[config.mk]
export PLATFORM = asap7
export DESIGN_NAME = shared_mem_port
export DESIGN_NICKNAME = d
export VERILOG_FILES = /design/src/rtl/shared_mem_port.sv
export SDC_FILE = /design/constraint.sdc
export NUM_CORES = 1
export LEC_CHECK = 0
export BUFFER_PORTS_ARGS = -buffer_cell BUFx2_ASAP7_75t_R
export CORE_AREA = 0.5 0.5 18.1 18.3
export CORNER = TC
export CTS_CLUSTER_DIAMETER = 10
export DETAILED_ROUTE_END_ITERATION = 8
export DIE_AREA = 0 0 18.6 18.8
export GPL_TIMING_DRIVEN = 1
export PLACE_DENSITY = 0.73
export SLEW_MARGIN = 20
export SYNTH_ARGS = -nofsm -noshare
export SYNTH_HDL_FRONTEND = slang
export SYNTH_SLANG_ARGS = --single-unit
[constraint.sdc]
# times in ps, capacitances in fF
create_clock -name i_clk -period 330 [get_ports i_clk]
set_input_delay 66 -clock i_clk [delete_from_list [all_inputs] [get_ports i_clk]]
set_output_delay 66 -clock i_clk [all_outputs]
set_load 5 [all_outputs]
[src/rtl/shared_mem_port.sv]
// shared_mem_port: issues the arbiter-granted requester's command on one shared memory port
//
// Ports:
//   i_clk, i_rst            clock, synchronous active-high reset
//   i_grant, i_req, i_we    per-requester one-hot grant, request and write enable
//   i_addr, i_wdata         flat per-requester address / write data (requester k at slice k)
//   o_done                  one-cycle completion pulse on the served requester's bit
//   o_rdata                 read data, updated when a read completes and held until the next one
//   o_busy                  high whenever a transaction is in flight (not IDLE)
//   o_err_multi             sticky flag: a start saw more than one granted-and-requesting bit
//   o_mem_*, i_mem_*        shared memory port: valid/ready command channel, rvalid response
module shared_mem_port #(
    parameter int N_REQ  = 8,
    parameter int ADDR_W = 16,
    parameter int DATA_W = 32
) (
    input  logic                       i_clk,
    input  logic                       i_rst,
    input  logic [N_REQ-1:0]           i_grant,
    input  logic [N_REQ-1:0]           i_req,
    input  logic [N_REQ-1:0]           i_we,
    input  logic [N_REQ*ADDR_W-1:0]    i_addr,
    input  logic [N_REQ*DATA_W-1:0]    i_wdata,
    output logic [N_REQ-1:0]           o_done,
    output logic [DATA_W-1:0]          o_rdata,
    output logic                       o_busy,
    output logic                       o_err_multi,
    output logic                       o_mem_valid,
    input  logic                       i_mem_ready,
    output logic                       o_mem_we,
    output logic [ADDR_W-1:0]          o_mem_addr,
    output logic [DATA_W-1:0]          o_mem_wdata,
    input  logic                       i_mem_rvalid,
    input  logic [DATA_W-1:0]          i_mem_rdata
);
    localparam int IW = (N_REQ > 1) ? $clog2(N_REQ) : 1;
    typedef enum logic [1:0] {IDLE, CMD, WAIT, DONE} state_t;
    state_t            r_state;
    logic [IW-1:0]     r_idx;
    logic [N_REQ-1:0]  w_act;
    logic [IW-1:0]     w_idx;
    logic              w_we;
    logic [ADDR_W-1:0] w_addr;
    logic [DATA_W-1:0] w_wdata;
    logic              w_multi;
    assign w_act   = i_grant & i_req;
    assign w_multi = $countones(w_act) > 1;
    // Descending scan so the lowest active requester is the one selected.
    always_comb begin
        w_idx   = '0;
        w_we    = 1'b0;
        w_addr  = '0;
        w_wdata = '0;
        for (int i = N_REQ - 1; i >= 0; i--) begin
            if (w_act[i]) begin
                w_idx   = IW'(i);
                w_we    = i_we[i];
                w_addr  = i_addr[i*ADDR_W +: ADDR_W];
                w_wdata = i_wdata[i*DATA_W +: DATA_W];
            end
        end
    end
    always_ff @(posedge i_clk) begin
        if (i_rst) begin
            r_state     <= IDLE;
            r_idx       <= '0;
            o_done      <= '0;
            o_rdata     <= '0;
            o_busy      <= 1'b0;
            o_err_multi <= 1'b0;
            o_mem_valid <= 1'b0;
            o_mem_we    <= 1'b0;
            o_mem_addr  <= '0;
            o_mem_wdata <= '0;
        end else begin
            o_done <= '0;
            case (r_state)
                IDLE: if (|w_act) begin
                    r_idx       <= w_idx;
                    o_mem_we    <= w_we;
                    o_mem_addr  <= w_addr;
                    o_mem_wdata <= w_wdata;
                    o_mem_valid <= 1'b1;
                    o_busy      <= 1'b1;
                    r_state     <= CMD;
                    if (w_multi) o_err_multi <= 1'b1;
                end
                CMD: if (i_mem_ready) begin
                    o_mem_valid <= 1'b0;
                    if (o_mem_we) begin
                        o_done[r_idx] <= 1'b1;
                        r_state       <= DONE;
                    end else begin
                        r_state <= WAIT;
                    end
                end
                WAIT: if (i_mem_rvalid) begin
                    o_rdata       <= i_mem_rdata;
                    o_done[r_idx] <= 1'b1;
                    r_state       <= DONE;
                end
                DONE: begin
                    o_busy  <= 1'b0;
                    r_state <= IDLE;
                end
                default: r_state <= IDLE;
            endcase
        end
    end
endmodule
==> flow_summary.toml, run 1 <==
[detailed_routing]
drtAntennaViolNets = 0
drt_iter0_markers = 446
vias = 11400
wirelength_um = 3890
dr_wl_m4_um = 582
firstDrtPassIters = 5
avgViaCountPerCell = 7.62
wl_m2_um = 1330
wl_m3_um = 1650
drcViolationCount = 0
wire_per_inst_um = 2.60

[synth]
seq_area_frac_synth_pct = 27.6
yosys.area.top_type = "DFFHQNx1"
synth_top_area_share_pct = 27.6
synth_comb_area_leader = "compound AO/OA/AOI/OAI gates"
synth_xor_area_share_pct = 0
synth_seq_cells = 97
syn_area_um2 = 102
ys.warnings.count = 1
synth.top_cells.by_area = "DFFHQNx1 (28%), AO221x1 (14%), AO32x1 (11%)"
synth-adder-area-share_pct = 0.327
synth_cells = 869
synthSimpleGateAreaFrac_pct = 14.9
synth_compound_area_share_pct = 45.4
syn_area_per_cell_um2 = 0.118
synth_cell_types = 27
synth.net_count = 1314

[sta]
rsz0062_at_grt = "no"
max_freq_mhz = 3390
worstMarginPinSlew_ps = 148
slew_headroom_pct = 53.6
fin_crit_sh_pct = 89.4
clock_skew_ps = 5.11
finalHoldViolations = 0
period_minus_slack_ps = 295
fin_tns_setup_ps = 0
report.final.slew_viol_count = 0
setup_viol = 0

[final_layout]
nNetsFinal = 1803
fin_area_um2 = 144
area_growth_pct = 40.9
mostFrequentLayoutCells = "BUFx2 (535), AO21x1 (101), INVx1 (99), AO32x1 (99), AO221x1 (98)"
drive_above_1_share_pct = 55.2
finalNonFillerCells = 1493
final_common_cell = "BUFx2"
diodes = 0
utilization_pct = 46.9

[floorplan]
pin_count = 536
die_y_um = 18.8
die_area_um2 = 350
dieWidth_um = 18.6
start_util_pct = 33.3
fp-row-count = 65
coreArea_um2 = 308

[hold_path]
worst_hold_path.num_cells = 2
hp-class = "input port to flip-flop"

[placement]
place_congestion = 0.635
place_area_um2 = 142
dpl.cell_count = 1477
port_buffers = 535
dpl.hpwl_um = 3120

[flow_run]
timing.max_cap.violations = 0

[power]
switching_share_pct = 34.7
pwr-share-clk_pct = 21.4
internal-power_uw = 724
ir_drop_mv = 2.38
p_switching_uw = 385
power.density_nw_per_um2 = 7680
pwr-share-comb_pct = 41.1
p_leak_uw = 0.125
seqPwrFrac_pct = 37.5

[worst_setup_path]
crit_path_end_kind = "flip-flop"
cp-endpoint = "o_mem_wdata[14]"
required_ps = 399
cp_max_fo = 39
regToRegSetupSlack_ps = 35
timing.rr.end = "o_mem_wdata[14]"
path_class = "flip-flop to flip-flop"
startpoint_type = "flip-flop"
arrival_ps = 364
r2r_start = "r_state[1]"
crit_start = "r_state[1]"
reg2reg_depth = 6

[cts]
root_buffer = "BUFx4"
insertion_delay_ps = 68
cts_resized = 0
hold_buffers = 0
postCtsSetupBuffers = 0
clk_pin_slew_worst_paths_ps = 32
cts_tree = "done"
clkSinkCount = 97
htree_num_levels = 3
numCtsBuffers = 9
cts_buffer_depth = 2

[global_routing]
grt_max_degree = 90
overflow = 0
grt_pass1_vias = 10800
grt_first_pass_wirelength_um = 5530
grt.total_usage_pct = 12.7

[status]
status = "completed"
==> power groups by stage <==
stage | logic (uW) | registers, uW | clock network (uW)
global placement | 452 | 431 | 0
floorplan | 306 | 427 | 0
detailed placement | 454 | 431 | 0
finish | 456 | 416 | 237
global route | 473 | 417 | 251
CTS | 455 | 416 | 241
==> logic make-up (layout without fill, tap and decap cells) <==
family                     Yosys count  count (layout)
buffers and inverters              194             688
and+or+nand+nor                    171             171
DFF                                 97              97
adders and majority gates            2               2
AOI/OAI and AO/OA                  405             405
==> synth_stat cells <==
| cell | count |
|---|---|
| AND2x2 | 9 |
| AND2x4 | 2 |
| AND4x1 | 9 |
| AND4x2 | 1 |
| AO21x1 | 101 |
| AO221x1 | 98 |
| AO222x2 | 2 |
| AO22x1 | 1 |
| AO32x1 | 99 |
| AOI21x1 | 4 |
| BUFx12f | 2 |
| BUFx2 | 78 |
| BUFx3 | 6 |
| BUFx4f | 7 |
| BUFx6f | 1 |
| DFFHQNx1 | 97 |
| FAx1 | 1 |
| INVx1 | 100 |
| MAJx2 | 1 |
| NAND2x1 | 43 |
| NOR2x1 | 53 |
| OA211x2 | 39 |
| OA21x2 | 58 |
| OA31x2 | 1 |
| OAI21x1 | 2 |
| OR2x2 | 51 |
| OR3x1 | 3 |
==> registers in the layout, summed over array words and instances (netlist names) <==
signal       count
r_idx            3
o_mem_addr      16
o_rdata         32
o_mem_wdata     32
o_done           8
o_busy           1
o_mem_we         1
o_err_multi      1
r_state          2
o_mem_valid      1
==> worst max-delay path: stages (launching register included) <==
cell and delay, ps:
DFFHQNx1 88, AND2x4 36, OA31x2 34, BUFx6f 28, NOR2x1 22, AO21x1 25
AO32x1 30
==> final cells by class <==
cell class | count | area, um^2
Tap cell | 130 | 3.79
Sequential cell | 97 | 28.3
Inverter | 100 | 4.39
Clock buffer | 11 | 1.47
Timing Repair Buffer | 572 | 43.3
Multi-Input combinational cell | 578 | 62.1
Fill cell | 1664 | 164
Clock inverter | 5 | 1.04
==> worst min-delay path by stage <==
stage	start	slack (ps)	endpoint
floorplan	r_idx[2]	62	o_done[2]
CTS	i_rst	8	r_state[1]
detailed placement	r_idx[2]	66	o_done[3]
global route	i_rst	9	r_state[1]
finish	i_rst	11	r_state[1]
global placement	r_idx[2]	65	o_done[3]
==> metal layers <==
layer	GRT usage (%)	vias to the layer above	share of wire [%]
M6	0	0	0.026
M5	5.26	2	8.4
M3	23.6	1182	42
M7	0	-	0
M2	28.0	5611	34
M4	5.74	322	15
M1	-	4262	-
==> metrics by stage <==
| stage | worst slack [ps] | total power, uW | hold slack [ps] |
|---|---|---|---|
| finish | 35.1 | 1110 | 10.8 |
| global route | 29.5 | 1140 | 8.94 |
| CTS | 42.9 | 1110 | 8.29 |
| detailed placement | 25.0 | 885 | 65.6 |
| global placement | 26.6 | 883 | 65.2 |
| floorplan | 49.5 | 733 | 62.4 |
No activity file was read; power rests on OpenSTA's default activity.
==> inputs of run 2 (changes only) <==
==> config.mk (replaced) <==
export PLATFORM = asap7
export DESIGN_NAME = shared_mem_port
export DESIGN_NICKNAME = d
export VERILOG_FILES = /design/src/rtl/shared_mem_port.sv
export SDC_FILE = /design/constraint.sdc
export NUM_CORES = 1
export LEC_CHECK = 0
export CORE_AREA = 0.5 0.5 17.9 18.1
export CORNER = TC
export CTS_CLUSTER_DIAMETER = 10
export DETAILED_ROUTE_END_ITERATION = 8
export DIE_AREA = 0 0 18.4 18.6
export DONT_BUFFER_PORTS = 1
export GPL_TIMING_DRIVEN = 1
export PLACE_DENSITY = 0.58
export SLEW_MARGIN = 20
export SYNTH_ARGS = -nofsm -noshare
export SYNTH_HDL_FRONTEND = slang
export SYNTH_SLANG_ARGS = --single-unit
==> run 2 against run 1 <==
Net effect:
- count of clock-buffer cells in the layout is 2 lower
- combinational power is 26% lower
- non-clock buffer count is 515 lower
- setup slack better by 28 ps
- sequential share of layout area is 6.9 points higher
- first-iteration DRC count is 9.9% lower
- die area is 2.1% lower
- fmax is 10% higher
- largest power group is now registers
==> flow_summary.toml, run 2 (synthesized netlist as in run 1, its figures left out) <==
[final_layout]
nNetsFinal = 1288
drive_above_1_share_pct = 28.1
utilization_pct = 35.1
fin_area_um2 = 107
final_common_cell = "AO21x1"
diodes = 0
mostFrequentLayoutCells = "AO21x1 (101), INVx1 (99), AO32x1 (99), AO221x1 (98), DFFHQNx1 (97)"
area_growth_pct = 4.28
reg.largest.list = "o_mem_wdata x32, o_rdata x32, o_mem_addr x16"

[cts]
root_buffer = "BUFx4"
numCtsBuffers = 9
insertion_delay_ps = 69
cts_tree = "done"
htree_num_levels = 3
clkSinkCount = 97
cts_buffer_depth = 2
cts_resized = 0
clk_pin_slew_worst_paths_ps = 35
postCtsSetupBuffers = 0

[floorplan]
dieWidth_um = 18.4
coreArea_um2 = 304
fp-row-count = 65
start_util_pct = 33.7
die_area_um2 = 342
pin_count = 536
die_y_um = 18.6

[global_routing]
grt.total_usage_pct = 11.6
gr-usage-m4_pct = 6.29
grt_pass1_vias = 8385
grt-busiest-layer = "M2"
grt_max_degree = 52
globalRoutem3Util_pct = 20.0
grt_first_pass_wirelength_um = 4840
overflow = 0
use_m2_pct = 26.5

[placement]
port_buffers = 0
dpl.hpwl_um = 2740
place_congestion = 0.631
place_area_um2 = 103

[sta]
max_freq_mhz = 3740
fin_crit_sh_pct = 81.0
worstMarginPinSlew_ps = 168
finalHoldViolations = 0
period_minus_slack_ps = 267
slew_headroom_pct = 47.4
clock_skew_ps = 5.14
setup_viol = 0
rsz0062_at_grt = "no"
report.final.slew_viol_count = 0
fin_tns_setup_ps = 0

[detailed_routing]
wirelength_um = 3590
wire_per_inst_um = 3.67
drcViolationCount = 0
vias = 9450
avgViaCountPerCell = 9.66
drtAntennaViolNets = 0
drt_iter0_markers = 402
firstDrtPassIters = 5

[worst_setup_path]
arrival_ps = 334
crit_path_end_kind = "flip-flop"
required_ps = 397
reg2reg_depth = 7
cp_max_fo = 11
path_class = "flip-flop to flip-flop"
startpoint_type = "flip-flop"

[status]
status = "completed"

[power]
p_leak_uw = 0.0853
total_power_uw = 974
power.density_nw_per_um2 = 9120
ir_drop_mv = 1.88

[hold_path]
worst_hold_path.num_cells = 1
hp-class = "input port to flip-flop"

[flow_run]
timing.max_cap.violations = 0
-- run 2: repair_timing --
action / 4_1_cts / 5_1_grt
setup endpoints to repair: 0 / 0
hold buffers: 2 / 21
hold endpoints to repair: 1 / 21
-- run 2: cell type report --
class / instances / area, um^2
Clock buffer: 9 / 0.919
Inverter: 100 / 4.39
Timing Repair Buffer: 57 / 5.64
Sequential cell: 97 / 28.3
Tap cell: 130 / 3.79
Clock inverter: 7 / 1.72
Fill cell: 1409 / 197
Multi-Input combinational cell: 578 / 62.1
-- run 2: power breakdown --
part	internal, uW	switching [uW]	total (uW)
Sequential	393	21.7	414
Clock	69.3	155	224
Combinational	147	189	336
-- run 2: layer usage --
layer	vias to the layer above	routed length (um)
M7	-	0
M6	0	0
M5	4	293
M4	374	573
M3	1135	1430
M2	4705	1290
M1	3232	-
-- run 2: critical path, cell delays in order (launching register included) --
cell and delay [ps]:
DFFHQNx1 63, AND2x4 27, OA31x2 46, BUFx6f 28
BUFx3 31, NOR2x1 14, AO21x1 23, AO32x1 29
-- run 2: worst paths after layout --
path | slack [ps] | end | start
hold reg to reg | 64 | o_done[0] | r_idx[2]
hold / removal | 7 | o_rdata[29] | i_mem_rdata[29]
setup reg to reg | 63 | o_mem_addr[11] | r_state[1]
setup / recovery | 63 | o_mem_addr[11] | r_state[1]
-- run 2: stage by stage --
stage / hold WS [ps] / setup WS (ps) / std cells
after floorplan: 62.4 / 49.5 / 869
after global placement: 64.4 / 33.7 / 939
after detailed placement: 65.3 / 29.4 / 939
after CTS: 0.0484 / 63.2 / 957
after global routing: 0.854 / 56.2 / 978
final: 6.81 / 62.8 / 978
==> inputs of run 3 (changes only) <==
--- a/config.mk
+++ b/config.mk
@@ -5,14 +5,15 @@
 export SDC_FILE = /design/constraint.sdc
 export NUM_CORES = 1
 export LEC_CHECK = 0
-export CORE_AREA = 0.5 0.5 17.9 18.1
+export ABC_AREA = 1
+export CORE_AREA = 0.5 0.5 18 18.2
 export CORNER = TC
 export CTS_CLUSTER_DIAMETER = 10
 export DETAILED_ROUTE_END_ITERATION = 8
-export DIE_AREA = 0 0 18.4 18.6
+export DIE_AREA = 0 0 18.5 18.7
 export DONT_BUFFER_PORTS = 1
 export GPL_TIMING_DRIVEN = 1
-export PLACE_DENSITY = 0.58
+export PLACE_DENSITY = 0.76
 export SLEW_MARGIN = 20
 export SYNTH_ARGS = -nofsm -noshare
 export SYNTH_HDL_FRONTEND = slang
==> constraint.sdc (replaced) <==
# times in ps, capacitances in fF
create_clock -name i_clk -period 235 [get_ports i_clk]
set_input_delay 47 -clock i_clk [delete_from_list [all_inputs] [get_ports i_clk]]
set_output_delay 47 -clock i_clk [all_outputs]
set_load 5 [all_outputs]
==> run 3 against run 2 <==
Net effect:
- non-clock buffer count increased by 163
- count of clock-buffer cells in the layout rose by 2
- sequential share of layout area is 9.6 points lower
- clock skew is 0.15 ps lower
- global-route usage up 3.3 points
- setup slack worse by 61 ps
- flip-flop and latch count did not move
- largest cell class unchanged
- routed wire length rose by 21%
==> flow_summary.toml, run 3 <==
[floorplan]
start_util_pct = 48.2
die_area_um2 = 346
pin_count = 536
coreArea_um2 = 306
dieWidth_um = 18.5
fp-row-count = 65
die_y_um = 18.7

[sta]
slew_headroom_pct = 54.2
finalHoldViolations = 0
fin_tns_setup_ps = 0
fin_crit_sh_pct = 99.3
clock_skew_ps = 4.99
max_freq_mhz = 4280
worst_hold_slack_ps = 2.85
setup_viol = 0
rsz0062_at_grt = "yes"
period_minus_slack_ps = 233
report.final.slew_viol_count = 0
worstMarginPinSlew_ps = 147

[global_routing]
grt_max_degree = 51
grt.total_usage_pct = 14.9
overflow = 0
grt_first_pass_wirelength_um = 6420
grt_pass1_vias = 12000

[detailed_routing]
avgViaCountPerCell = 8.31
wire_per_inst_um = 2.81
drcViolationCount = 0
wl_m3_um = 2010
wirelength_um = 4350
wl_m2_um = 1290
firstDrtPassIters = 4
vias = 12900
drt_iter0_markers = 293
dr_wl_m4_um = 756
drtAntennaViolNets = 0

[synth]
ys.flop_type = "DFFHQNx1"
syn_area_um2 = 148
synthArstFlopShare_pct = 0
syn_area_per_cell_um2 = 0.113
synth_cell_types = 23
yosysMostFrequentCell = "OAI21x1"
yosys.area.top_type = "OAI21x1"
seq_area_frac_synth_pct = 19.2
synth.net_count = 1756
synthTopCellsByCount = "OAI21x1 (256), INVx1 (159), AOI21x1 (152)"
synth_top_area_share_pct = 20.2
synth_cells = 1311
synth.top_cells.by_area = "OAI21x1 (20%), DFFHQNx1 (19%), AOI21x1 (12%)"
synth_seq_cells = 97
ys.warnings.count = 1

[final_layout]
mostFrequentLayoutCells = "OAI21x1 (256), INVx1 (155), AOI21x1 (152), BUFx2 (132), AND3x1 (102)"
nFillCells = 1475
diodes = 0
final_common_cell = "OAI21x1"
reg.largest.list = "o_mem_wdata x32, o_rdata x32, o_mem_addr x16"
finalNonFillerCells = 1547
nNetsFinal = 1857
drive_above_1_share_pct = 27.7
area_growth_pct = 13.3
utilization_pct = 54.6

[power]
p_leak_uw = 0.134
p_switching_uw = 961
switching_share_pct = 44.1
internal-power_uw = 1220
pwr-share-comb_pct = 54.2
ir_drop_mv = 4.30
pwr-share-clk_pct = 15.4
seqPwrFrac_pct = 30.5
total_power_uw = 2180
power.density_nw_per_um2 = 13000

[worst_setup_path]
crit_path_end_kind = "flip-flop"
arrival_ps = 289
path_class = "input port to flip-flop"
cp_max_fo = 50
required_ps = 291
startpoint_type = "input port"

[cts]
clkSinkCount = 97
numCtsBuffers = 9
htree_num_levels = 3
insertion_delay_ps = 68
clk_pin_slew_worst_paths_ps = 33
cts_buffer_depth = 2
cts_tree = "done"
root_buffer = "BUFx4"

[placement]
place_congestion = 0.636
dpl.cell_count = 1396
port_buffers = 0
dpl.hpwl_um = 3400

[status]
status = "completed"

[hold_path]
hp-class = "input port to flip-flop"

[flow_run]
timing.max_cap.violations = 0
[run 3: path summary, 6_finish.rpt]
check	start	end	slack (ps)	cells past startpoint
worst max register to register	r_state[0]	o_mem_addr[1]	2	7
worst max-delay path	i_req[1]	o_err_multi	2	10
worst min-delay path	i_wdata[94]	o_mem_wdata[30]	3	3
worst min register to register	o_err_multi	o_err_multi	70	2
[run 3: stage by stage]
| stage | worst slack [ps] | area, um^2 |
|---|---|---|
| global placement | -29.5 | 155 |
| floorplan | -65.3 | 153 |
| global route | -4.31 | 167 |
| detailed placement | -31.9 | 155 |
| finish | 1.56 | 167 |
| CTS | -0.615 | 165 |
[run 3: final cells by class]
class,instances,area (um^2),share of cell area (%)
multi-input combinational,924,105,63.0
sequential,97,28.3,16.9
timing repair buffer,220,20.4,12.2
inverter,160,7.14,4.27
tap,130,3.79,2.27
clock buffer,11,1.47,0.881
clock inverter,5,0.816,0.488
[run 3: routing by layer]
| metal | global-route usage (%) | part of all wire, % |
|---|---|---|
| M3 | 29.2 | 46 |
| M4 | 7.55 | 17 |
| M6 | 0 | 0 |
| M7 | 0 | 0 |
| M2 | 31.2 | 30 |
| M5 | 4.88 | 6.6 |
[run 3: kinds of logic (layout without fill, tap and decap cells)]
kind of cell | Yosys count | in the layout | share of synthesized area [%]
DFF | 97 | 97 | 19.2
AOI/OAI and AO/OA | 549 | 549 | 41.8
adders and majority gates | 1 | 1 | 0.138
xor gates and xnor gates | 1 | 1 | 0.109
and+or+nand+nor | 373 | 373 | 27.1
buffers and inverters | 290 | 396 | 11.6
[run 3: power by group through the flow]
stage	clock (uW)	sequential [uW]	combinational [uW]
2_1_floorplan	0	684	1010
3_3_place_gp	0	686	1080
3_5_place_dp	0	687	1090
4_1_cts	342	664	1150
5_1_grt	354	667	1230
6_report	334	663	1180
[run 3: critical path, stage by stage]
cell	delay (ps)
NAND2x1	30
INVx1	17
FAx1	46
BUFx3	27
XOR2x2	35
OAI21x1	11
NAND2x1	13
OAI21x1	12
AOI21x1	13
BUFx2	19
[run 3: timing repair]
| action | in CTS | in global routing |
|---|---|---|
| setup buffers | 0 | 2 |
| hold buffers | 114 | 18 |
| gates cloned | 0 | 1 |
| pin swaps | 0 | 4 |
| endpoints found under the hold margin | 47 | 16 |
| setup endpoints to repair | 2 | 77 |
| resized for setup | 0 | 8 |
